**config.mk**
```make
export PLATFORM = ihp-sg13g2
export DESIGN_NAME = relay_switch_sequencer
export DESIGN_NICKNAME = d
export VERILOG_FILES = /design/src/rtl/relay_switch_sequencer_pkg.sv /design/src/rtl/relay_dwell_timer.sv /design/src/rtl/relay_switch_sequencer.sv
export SDC_FILE = /design/constraint.sdc
export NUM_CORES = 1
export LEC_CHECK = 0
export ABC_AREA = 1
export BUFFER_PORTS_ARGS = -buffer_cell sg13g2_buf_4
export CAP_MARGIN = 30
export CORE_MARGIN = 20
export CORE_UTILIZATION = 52
export DETAILED_ROUTE_END_ITERATION = 12
export PLACE_DENSITY_LB_ADDON = 0.2
export SLEW_MARGIN = 20
export SYNTH_ARGS = -nofsm -noshare
export SYNTH_HDL_FRONTEND = slang
export SYNTH_SLANG_ARGS = --single-unit
```
**constraint.sdc**
```tcl
create_clock -name clk -period 1.9 [get_ports clk]
set_input_delay 0.38 -clock clk [delete_from_list [all_inputs] [get_ports clk]]
set_output_delay 0.38 -clock clk [all_outputs]
set_load 0.05 [all_outputs]
```
**src/rtl/relay_switch_sequencer_pkg.sv**
```systemverilog
// Shared definitions for the relay switch sequencer: state encoding, selection codes
// and the relay one-hot decode.
package relay_switch_sequencer_pkg;

    localparam int unsigned NUM_RELAYS = 3;
    localparam logic [1:0]  SEL_NONE   = 2'd3;

    // 4-bit state codes, same width as the main supervisory FSM
    localparam logic [3:0] ST_IDLE  = 4'd0;
    localparam logic [3:0] ST_BREAK = 4'd1;
    localparam logic [3:0] ST_MAKE  = 4'd2;
    localparam logic [3:0] ST_CHECK = 4'd3;
    localparam logic [3:0] ST_FAULT = 4'd4;

    typedef enum logic [3:0] {
        StIdle  = ST_IDLE,
        StBreak = ST_BREAK,
        StMake  = ST_MAKE,
        StCheck = ST_CHECK,
        StFault = ST_FAULT
    } seq_state_e;

    function automatic logic [NUM_RELAYS-1:0] sel_onehot(input logic [1:0] sel);
        logic [NUM_RELAYS-1:0] oh;
        case (sel)
            2'd0:    oh = 3'b001;
            2'd1:    oh = 3'b010;
            2'd2:    oh = 3'b100;
            default: oh = 3'b000;
        endcase
        return oh;
    endfunction

endpackage

```
**src/rtl/relay_dwell_timer.sv**
```systemverilog
// Loadable down-counter used for both the dead-time and settle-time dwells.
// expired is high whenever the count has reached zero.
module relay_dwell_timer
    import relay_switch_sequencer_pkg::*;
#(
    parameter int unsigned CNT_W = 16
) (
    input  logic             clk,
    input  logic             rst,
    input  logic             load,
    input  logic [CNT_W-1:0] load_val,
    output logic             expired
);

    logic [CNT_W-1:0] count_q;

    always_ff @(posedge clk) begin
        if (rst) begin
            count_q <= '0;
        end else if (load) begin
            count_q <= load_val;
        end else if (count_q != '0) begin
            count_q <= count_q - CNT_W'(1);
        end
    end

    assign expired = (count_q == '0);

endmodule

```
**src/rtl/relay_switch_sequencer.sv**
```systemverilog
// Break-before-make sequencer for three source relays with dead and settle dwells.
// Optional contact feedback check enabled by defining RELAY_FB_CHECK_EN.
module relay_switch_sequencer
    import relay_switch_sequencer_pkg::*;
#(
    parameter int unsigned DEAD_CYCLES   = 50000,
    parameter int unsigned SETTLE_CYCLES = 500000
) (
    input  logic                  clk,
    input  logic                  rst,
    input  logic                  req_valid,
    input  logic [1:0]            req_sel,
    output logic                  req_ready,
    output logic [NUM_RELAYS-1:0] relay_en,
    output logic [1:0]            active_sel,
    output logic                  busy,
    output logic                  done,
    input  logic [NUM_RELAYS-1:0] relay_fb,
    output logic                  fault,
    input  logic                  fault_clr
);

    localparam int unsigned MAX_CYCLES =
        (DEAD_CYCLES > SETTLE_CYCLES) ? DEAD_CYCLES : SETTLE_CYCLES;
    localparam int unsigned CNT_W = $clog2(MAX_CYCLES + 1);

    localparam logic [CNT_W-1:0] DEAD_LOAD   = CNT_W'(DEAD_CYCLES - 1);
    localparam logic [CNT_W-1:0] SETTLE_LOAD = CNT_W'(SETTLE_CYCLES - 1);
    // Switching off completes one cycle earlier, so its dwell is one count shorter
    localparam logic [CNT_W-1:0] OFF_LOAD    =
        CNT_W'((DEAD_CYCLES >= 2) ? DEAD_CYCLES - 2 : 0);

    seq_state_e            state_q, state_d;
    logic [NUM_RELAYS-1:0] relay_en_q, relay_en_d;
    logic [1:0]            active_q, active_d;
    logic [1:0]            target_q, target_d;
    logic                  done_q, done_d;
    logic                  tmr_load;
    logic [CNT_W-1:0]      tmr_val;
    logic                  tmr_expired;

    relay_dwell_timer #(
        .CNT_W (CNT_W)
    ) u_timer (
        .clk      (clk),
        .rst      (rst),
        .load     (tmr_load),
        .load_val (tmr_val),
        .expired  (tmr_expired)
    );

`ifdef RELAY_FB_CHECK_EN
    logic fault_q, fault_d;
`endif

    always_ff @(posedge clk) begin
        if (rst) begin
            state_q    <= StIdle;
            relay_en_q <= '0;
            active_q   <= SEL_NONE;
            target_q   <= SEL_NONE;
            done_q     <= 1'b0;
`ifdef RELAY_FB_CHECK_EN
            fault_q    <= 1'b0;
`endif
        end else begin
            state_q    <= state_d;
            relay_en_q <= relay_en_d;
            active_q   <= active_d;
            target_q   <= target_d;
            done_q     <= done_d;
`ifdef RELAY_FB_CHECK_EN
            fault_q    <= fault_d;
`endif
        end
    end

    always_comb begin
        state_d    = state_q;
        relay_en_d = relay_en_q;
        active_d   = active_q;
        target_d   = target_q;
        done_d     = 1'b0;
        tmr_load   = 1'b0;
        tmr_val    = DEAD_LOAD;
`ifdef RELAY_FB_CHECK_EN
        fault_d    = fault_q;
`endif
        unique case (state_q)
            StIdle: begin
                if (req_valid) begin
                    if (req_sel == active_q) begin
                        done_d = 1'b1;
                    end else begin
                        target_d   = req_sel;
                        relay_en_d = '0;
                        active_d   = SEL_NONE;
                        if (req_sel == SEL_NONE && DEAD_CYCLES == 1) begin
                            done_d = 1'b1;
                        end else begin
                            state_d  = StBreak;
                            tmr_load = 1'b1;
                            tmr_val  = (req_sel == SEL_NONE) ? OFF_LOAD : DEAD_LOAD;
                        end
                    end
                end
            end
            StBreak: begin
                if (tmr_expired) begin
                    if (target_q == SEL_NONE) begin
                        state_d = StIdle;
                        done_d  = 1'b1;
                    end else begin
                        state_d    = StMake;
                        relay_en_d = sel_onehot(target_q);
                        tmr_load   = 1'b1;
                        tmr_val    = SETTLE_LOAD;
                    end
                end
            end
            StMake: begin
                if (tmr_expired) begin
`ifdef RELAY_FB_CHECK_EN
                    state_d  = StCheck;
`else
                    state_d  = StIdle;
                    active_d = target_q;
                    done_d   = 1'b1;
`endif
                end
            end
`ifdef RELAY_FB_CHECK_EN
            StCheck: begin
                if (relay_fb == relay_en_q) begin
                    state_d  = StIdle;
                    active_d = target_q;
                    done_d   = 1'b1;
                end else begin
                    state_d    = StFault;
                    relay_en_d = '0;
                    active_d   = SEL_NONE;
                    fault_d    = 1'b1;
                end
            end
            StFault: begin
                if (fault_clr) begin
                    state_d = StIdle;
                    fault_d = 1'b0;
                end
            end
`endif
            default: begin
                state_d    = StIdle;
                relay_en_d = '0;
                active_d   = SEL_NONE;
            end
        endcase
    end

    assign req_ready  = (state_q == StIdle);
    assign busy       = (state_q != StIdle);
    assign relay_en   = relay_en_q;
    assign active_sel = active_q;
    assign done       = done_q;

`ifdef RELAY_FB_CHECK_EN
    assign fault = fault_q;
`else
    assign fault = 1'b0;
    logic unused_fb;
    assign unused_fb = ^{relay_fb, fault_clr};
`endif

endmodule

```
==> qor.csv, run 1 <==
metric,value,unit
core area,4960,um^2
clock slew at reported path FFs,40,ps
post-route clock period utilization,97.1,%
TritonRoute pass-1 iters,4,
ys flop type,dfrbpq_1,
routed vias/inst,5.17,
initial antenna violation count,0,
pwr dens,551,nW/um^2
average wire per standard cell,18.5,um
CP max stage cell,nand3_1,
DR vias,1308,
all-layer global routing usage,5.50,%
largest net degree at the start of global routing,9,
placement row count,18,
Post-Syn Instances,182,
setup TNS,0,ps
Layout Area Growth over Synthesis,24.9,%
Die Y,113,um
Mapped Avg Cell Area,15.3,um^2
Commonest cells post-synth,"dfrbpq_1, inv_1, nand2_1, nor2_1, nand3_1",
Setup crit end kind,flop,
critical path launch point type,flop,
Peak VDD IR,9210,uV
Slew headroom,89.3,%
worst setup margin,56.0,ps
clk sink count,29,
max cap viols,0,
Remaining DRCs,0,
Finished Cell Area,3480,um^2
latest clock arrival within the worst-skew pair,210,ps
vias in the first global route,1302,
CP dominant cell by count,nand3_1,
CTS tree,built,
initial core utilization,56.1,%
Post-DP Area,3210,um^2
Setup WS pre-CTS,19.9,ps
worst hold path type,in2reg,
unrepaired setup endpoints after global routing,true,
Tightest Pin Transition,267,ps
synth warn,1,
Final Max Tran Viols,0,
data required time of the worst path,1990,ps
"FF+latch count, synth",29,
input/output buffers,12,
Slowest Stage Delay on Critical Path,220,ps
"area leader, netlist",dfrbpq_1,
Arrival @ worst endpoint,1930,ps
final core utilization,70.1,%
Max Buffers Root-to-Sink,2,
die area,12800,um^2
max-fanout violation count,0,
grt ovf,0,
initial DRC count,57,
Root Driver,buf_4,
Min Hold Slack,321,ps
final setup fails,0,
die width,113,um
Final ANT Viol Nets,0,
dominant cells by area after synthesis,"dfrbpq_1, nand3_1, a21oi_1",
top-count cell post-synth,dfrbpq_1,
Max Clock Skew,2.58,ps
H-tree levels,3,
CP top delay family,simple AND/OR/NAND/NOR gates,
Total Wirelength,4680,um
nets,261,
Taps Inserted,0,
Placer Congestion,0.484,
Syn Std Cell Area,2790,um^2
proportion of layout cells with a drive suffix above 1,17.0,%
highest clock rate,0.542,GHz
top cell type's share of synthesized area,51.0,%
"Hold Violations, Final",0,
Final min period,1840,ps
first-pass GRT wire length,7600,um
io pins,18,
outcome,"finished, final reports clean",
post-synthesis sequential area ratio,51.0,%
WP buf/inv,1,
CP Class,reg2reg,
Leak Pwr,109,nW
CTS Buf Count,9,
"Cell Chain, Critical Path","nor2_2, nand3_1, nor3_2, nand4_1, nor3_2, nand3_1, nor3_2, nand3_1, nand2b_1, buf_2, nand3_1, nand3_1",
post-synth cell types,27,
Ant. Diodes,0,
Post-DP HPWL,3520,um
worst-path maximum fanout,3,
[worst paths after layout]
kind | start | endpoint | slack (ps) | cells after the start
max | u_timer.count_q[1]$_SDFFE_PP0P_ | active_sel[0]$_SDFFE_PP1P_ | 60 | 12
min | rst | u_timer.count_q[14]$_SDFFE_PP0P_ | 320 | 2
max reg2reg | u_timer.count_q[1]$_SDFFE_PP0P_ | active_sel[0]$_SDFFE_PP1P_ | 60 | 12
min reg2reg | u_timer.count_q[7]$_SDFFE_PP0P_ | u_timer.count_q[7]$_SDFFE_PP0P_ | 340 | 2
[repair_timing]
item / 4_1_cts / 5_1_grt
endpoints found under the setup margin: 0 / 25
hold buffers: 0 / 0
resized for setup: 0 / 11
setup buffers: 0 / 13
hold endpoints to repair: 0 / 0
[routing by layer]
layer	share of wire, %	wire, um	GRT usage, %
Metal2	60	2790	15.2
Metal3	38	1760	7.81
Metal4	2.6	121	0
Metal5	0	0	0
[final cells by class]
cell class	instances	area (um^2)
fillers	247	1480
flip-flops and latches	29	1430
multi-input cells	124	1220
repair buffers	34	337
tie cells	30	218
clock buffers	9	131
inverters	24	131
clock inverters	3	16.3
[kinds of logic (layout without fill, tap and decap cells)]
group / after synthesis / count (layout) / share of synthesized area, %
other: 2 / 30 / 0.521
buffers and inverters: 27 / 70 / 5.53
XOR/XNOR: 13 / 13 / 6.77
AND/OR/NAND/NOR: 87 / 87 / 28.0
flip-flops: 29 / 29 / 51.0
AO/OA/AOI/OAI: 24 / 24 / 8.20
[where the power goes]
group          total (mW)  internal (mW)  switching (mW)
Combinational       0.546          0.232           0.313
Sequential           1.05          0.995          0.0546
Clock               0.322          0.177           0.144
[flip-flops by register name, indices dropped and copies added (netlist names)]
name,count
u_timer.count_q,19
relay_en,3
active_sel,2
state_q,2
target_q,2
done,1
[cell usage in the layout, fill, tap and decap left out, drive strengths merged, types with 2 or more instances in the layout]
cell | netlist | final
buf | 3 | 43
tiehi | 1 | 29
dfrbpq | 29 | 29
inv | 24 | 27
nand2 | 24 | 24
nor2 | 20 | 20
nand3 | 17 | 17
a21oi | 16 | 16
nor3 | 12 | 12
xnor2 | 10 | 10
nor2b | 6 | 6
o21ai | 5 | 5
xor2 | 3 | 3
nand2b | 3 | 3
nand4 | 2 | 2
nor4 | 2 | 2
[stage by stage]
step / cells / total power, mW
finish: 253 / 1.92
global route: 253 / 2.03
CTS: 240 / 1.88
detailed placement: 228 / 1.55
global placement: 228 / 1.53
floorplan: 210 / 1.41
Power figures use the tool's default switching activity.
==> run 2, diff against run 1 <==
Settings changed: CORE_UTILIZATION 52 to 54, CTS_BUF_LIST from default to sg13g2_buf_4 sg13g2_buf_8.
==> qor.csv, run 2 (synthesis gave the netlist of run 1 again) <==
metric,value,unit
CP Class,reg2reg,
largest net degree at the start of global routing,9,
Filler Cell Count,234,
register share of total power,54.1,%
latest clock arrival within the worst-skew pair,220,ps
pwr dens,553,nW/um^2
Max Buffers Root-to-Sink,2,
Max Clock Skew,4.56,ps
clk sink count,29,
Final min period,1820,ps
Inst Count DP,229,
placement row count,18,
reg2reg path depth,14,
first-pass GRT wire length,7980,um
final core utilization,72.3,%
io pins,18,
Clock power frac,17.1,%
max cap viols,0,
Layout Area Growth over Synthesis,26.3,%
Comb pwr share,28.8,%
average wire per standard cell,19.9,um
Root Driver,buf_4,
Slew headroom,89.5,%
die width,112,um
Top reg by flops,u_timer.count_q,
Final Max Tran Viols,0,
sw frac,27.6,%
nets,266,
critical path launch point type,flop,
CTS Buf Count,9,
Psw,0.537,mW
internal power,1.41,mW
post-route clock period utilization,95.9,%
max-fanout violation count,0,
Total Wirelength,5140,um
initial DRC count,86,
Tightest Pin Transition,262,ps
input/output buffers,12,
number of flip-flops in the largest register,19,
"Hold Violations, Final",0,
core area,4870,um^2
DR vias,1421,
"commonest non-fill, non-tap cell in the layout",tiehi,
Leak Pwr,101,nW
initial antenna violation count,0,
initial core utilization,57.3,%
worst-path maximum fanout,3,
Final Non-Filler Cells,258,
unrepaired setup endpoints after global routing,true,
worst hold path type,in2reg,
CTS tree,built,
Die Y,112,um
Post-DP HPWL,3710,um
vias in the first global route,1327,
Remaining DRCs,0,
most frequent cells in the layout,"tiehi, inv_1, dfrbpq_1",
data required time of the worst path,1980,ps
die area,12500,um^2
Reg2Reg Setup Slack,80,ps
Placer Congestion,0.476,
all-layer global routing usage,6.11,%
Final ANT Viol Nets,0,
Ant. Diodes,0,
Arrival @ worst endpoint,1900,ps
routed vias/inst,5.51,
Setup crit end kind,flop,
outcome,"finished, final reports clean",
Hold Path Stages,2,
clock slew at reported path FFs,40,ps
Taps Inserted,0,
TritonRoute pass-1 iters,4,
highest clock rate,0.549,GHz
final setup fails,0,
H-tree levels,3,
cts hold-fix bufs,0,
grt ovf,0,
proportion of layout cells with a drive suffix above 1,17.1,%
Peak VDD IR,8770,uV
## run 2: cell types whose count changed in the layout (fill, tap and decap cells not counted)
cell      before  now
buf_1         20   23
buf_2          2    4
dfrbpq_2       3    2
dfrbpq_1      26   27
## run 2: critical path: stages, from the launching register on
cell and delay, ps:
dfrbpq_2 190, nor2_2 70, nand3_1 130, nor3_2 120, nand4_1 180, nor3_2 160, buf_1 110, nand4_1 100
buf_2 110, nor3_2 130, buf_1 110, buf_1 80, buf_1 70, nor2_1 40, nor3_1 70
## run 2: worst paths after layout
check / startpoint / endpoint
worst max-delay path: u_timer.count_q[1]$_SDFFE_PP0P_ / u_timer.count_q[17]$_SDFFE_PP0P_
worst min-delay path: rst / u_timer.count_q[14]$_SDFFE_PP0P_
worst max register to register: u_timer.count_q[1]$_SDFFE_PP0P_ / u_timer.count_q[17]$_SDFFE_PP0P_
worst min register to register: u_timer.count_q[7]$_SDFFE_PP0P_ / u_timer.count_q[7]$_SDFFE_PP0P_
## run 2: per-layer routing
layer,part of all wire [%],GRT usage (%),vias to the layer above,routed length [um]
Metal5,0,0,-,0
Metal3,37,8.08,65,1900
Metal2,56,17.3,619,2860
Metal4,7.5,0.353,0,384
Metal1,-,-,737,-
## run 2: layout make-up
class | count | area [um^2] | share of cell area (%)
clock inverter | 3 | 16.3 | 0.464
sequential | 29 | 1420 | 40.5
multi-input combinational | 124 | 1220 | 34.7
inverter | 24 | 131 | 3.71
clock buffer | 9 | 131 | 3.71
tie | 30 | 218 | 6.19
timing repair buffer | 39 | 377 | 10.7
## run 2: stage by stage
stage | setup WS, ps | instance area, um^2 | TNS, ps | total power [mW] | hold slack (ps)
CTS | 74.8 | 3360 | 0 | 1.89 | 306
finish | 77.6 | 3520 | 0 | 1.95 | 313
global route | -67.3 | 3520 | -557 | 2.05 | 293
floorplan | 45.5 | 2990 | 0 | 1.41 | 306
detailed placement | 89.3 | 3210 | 0 | 1.56 | 328
global placement | 150 | 3210 | 0 | 1.53 | 318
## run 2: power groups by stage
stage	registers [mW]	clock network, mW	logic, mW
after floorplan	1.08	0	0.334
after global placement	1.05	0	0.480
after detailed placement	1.06	0	0.500
after CTS	1.05	0.341	0.504
after global routing	1.06	0.369	0.620
final	1.05	0.332	0.561
## run 2: timing repair
action                                  in CTS  in global routing
endpoints found under the setup margin       0                 17
setup buffers                                0                 17
gates resized for setup                      0                 11
==> run 3, diff against run 2 <==
Settings changed: ABC_AREA 1 to 0, CORE_UTILIZATION 54 to 25.
==> qor.csv, run 3 <==
metric,value,unit
clk sink count,29,
"area leader, netlist",dfrbpq_1,
Final Non-Filler Cells,219,
initial core utilization,26.3,%
average wire per standard cell,22.1,um
H-tree levels,3,
Post-Syn Instances,169,
Top reg by flops,u_timer.count_q,
post-synth cell types,31,
Leak Pwr,481,nW
Levels on crit path,6,
pwr dens,461,nW/um^2
Tightest Pin Transition,352,ps
Worst R2R End,u_timer.count_q[5]$_SDFFE_PP0P_,
Max Clock Skew,2.90,ps
Finished Cell Area,3370,um^2
ys flop type,dfrbpq_1,
Critical Path End,u_timer.count_q[5]$_SDFFE_PP0P_,
die width,147,um
WP buf/inv,1,
number of flip-flops in the largest register,19,
unrepaired setup endpoints after global routing,false,
post-synthesis sequential area ratio,49.4,%
Hold Path Stages,2,
Slew headroom,86.0,%
"Hold Violations, Final",0,
Ant. Diodes,0,
post-route clock period utilization,83.6,%
all-layer global routing usage,3.34,%
setup TNS,0,ps
latest clock arrival within the worst-skew pair,220,ps
area occupied by multi-input gates,1330,um^2
CP Class,reg2reg,
max cap viols,0,
first-pass GRT wire length,7730,um
worst hold path type,reg2reg,
max-fanout violation count,0,
Inst Count DP,207,
Slowest Stage Delay on Critical Path,310,ps
Setup crit end kind,flop,
die area,21700,um^2
FF+latch area,1420,um^2
clock slew at reported path FFs,40,ps
Final Max Tran Viols,0,
Peak VDD IR,2540,uV
Die Y,147,um
outcome,"finished, final reports clean",
initial antenna violation count,0,
Taps Inserted,0,
grt ovf,0,
most frequent cells in the layout,"dfrbpq_1, tiehi, buf_4",
Post-DP Area,3220,um^2
Syn Std Cell Area,2880,um^2
synth warn,1,
TritonRoute pass-1 iters,4,
final setup fails,0,
input/output buffers,12,
Commonest cells post-synth,"dfrbpq_1, nor2_1, a21oi_1, nor2b_1",
io pins,18,
placement row count,27,
Layout Area Growth over Synthesis,17.0,%
RR Startpoint,u_timer.count_q[0]$_SDFFE_PP0P_,
Max Buffers Root-to-Sink,2,
vias in the first global route,1290,
Remaining DRCs,0,
worst-path maximum fanout,8,
core area,10900,um^2
Final min period,1590,ps
cts hold-fix bufs,0,
reg2reg path depth,6,
routed vias/inst,5.52,
post-CTS setup buffers,0,
data required time of the worst path,2000,ps
Mapped Avg Cell Area,17.0,um^2
Total Wirelength,4840,um
Arrival @ worst endpoint,1690,ps
largest net degree at the start of global routing,9,
Final ANT Viol Nets,0,
DR vias,1208,
initial DRC count,48,
proportion of layout cells with a drive suffix above 1,11.0,%
"Cell Chain, Critical Path","or4_1, nor4_2, and3_1, buf_1, or3_1, nor2_1",
dominant cells by area after synthesis,"dfrbpq_1, nor2_1, xnor2_1",
Reg2Reg Setup Slack,310,ps
quantity of gates resized following cts,0,
"FF+latch count, synth",29,
critical path launch point type,flop,
Root Driver,buf_4,
highest clock rate,0.629,GHz
top cell type's share of synthesized area,49.4,%
CP top delay family,simple AND/OR/NAND/NOR gates,
CP max stage cell,or4_1,
Placer Congestion,0.473,
top-count cell post-synth,dfrbpq_1,
CTS tree,built,
post-route total power,1.55,mW
CP Launch Point,u_timer.count_q[0]$_SDFFE_PP0P_,
nets,227,
Post-DP HPWL,3520,um
CTS Buf Count,9,
Filler Cell Count,741,
[run 3: cells by family (layout without fill, tap and decap cells)]
kind of cell | count (synthesis) | count (layout) | synth area share (%)
flip-flops | 29 | 29 | 49.4
AND/OR/NAND/NOR | 79 | 79 | 26.7
XOR/XNOR | 12 | 12 | 6.05
other | 2 | 30 | 0.504
multiplexers | 6 | 6 | 3.78
AO/OA/AOI/OAI | 28 | 28 | 9.77
buffers and inverters | 13 | 35 | 3.85
[run 3: final cells by class]
type	instances	area share, %
tie	30	6.47
clock inverter	3	0.485
sequential	29	42.2
clock buffer	9	3.88
inverter	4	0.647
timing repair buffer	19	6.74
multi-input combinational	125	39.6
[run 3: worst register-to-register path: stages (launching register included)]
cell      delay (ps)
dfrbpq_1         200
or4_1            310
nor4_2           270
and3_1           310
buf_1            150
or3_1            170
nor2_1            70
[run 3: how the worst min path moves through the flow]
stage                                                 from                          endpoint  slack [ps]
after global routing                                   rst   u_timer.count_q[9]$_SDFFE_PP0P_         310
after detailed placement  u_timer.count_q[15]$_SDFFE_PP0P_  u_timer.count_q[15]$_SDFFE_PP0P_         310
final                     u_timer.count_q[15]$_SDFFE_PP0P_  u_timer.count_q[15]$_SDFFE_PP0P_         310
after CTS                                              rst   u_timer.count_q[6]$_SDFFE_PP0P_         310
after global placement    u_timer.count_q[15]$_SDFFE_PP0P_  u_timer.count_q[15]$_SDFFE_PP0P_         300
after floorplan           u_timer.count_q[15]$_SDFFE_PP0P_  u_timer.count_q[15]$_SDFFE_PP0P_         280
[run 3: routing by layer]
metal,GRT usage [%],vias up,wire (um)
Metal1,-,678,-
Metal2,7.83,524,2610
Metal4,0,0,25
Metal3,5.76,6,2210
Metal5,0,-,0
[run 3: per-stage QoR]
stage / hold WS [ps] / setup slack (ps) / util (%)
3_5_place_dp: 310 / 324 / 29.5
3_3_place_gp: 299 / 338 / 29.5
6_report: 314 / 311 / 30.8
4_1_cts: 314 / 300 / 30.8
5_1_grt: 307 / 183 / 30.8
2_1_floorplan: 278 / 571 / -
[run 3: report_power, final]
| group | switching (mW) | internal, mW |
|---|---|---|
| logic | 0.147 | 0.132 |
| clock network | 0.154 | 0.177 |
| registers | 0.0368 | 0.904 |
| total | 0.337 | 1.21 |
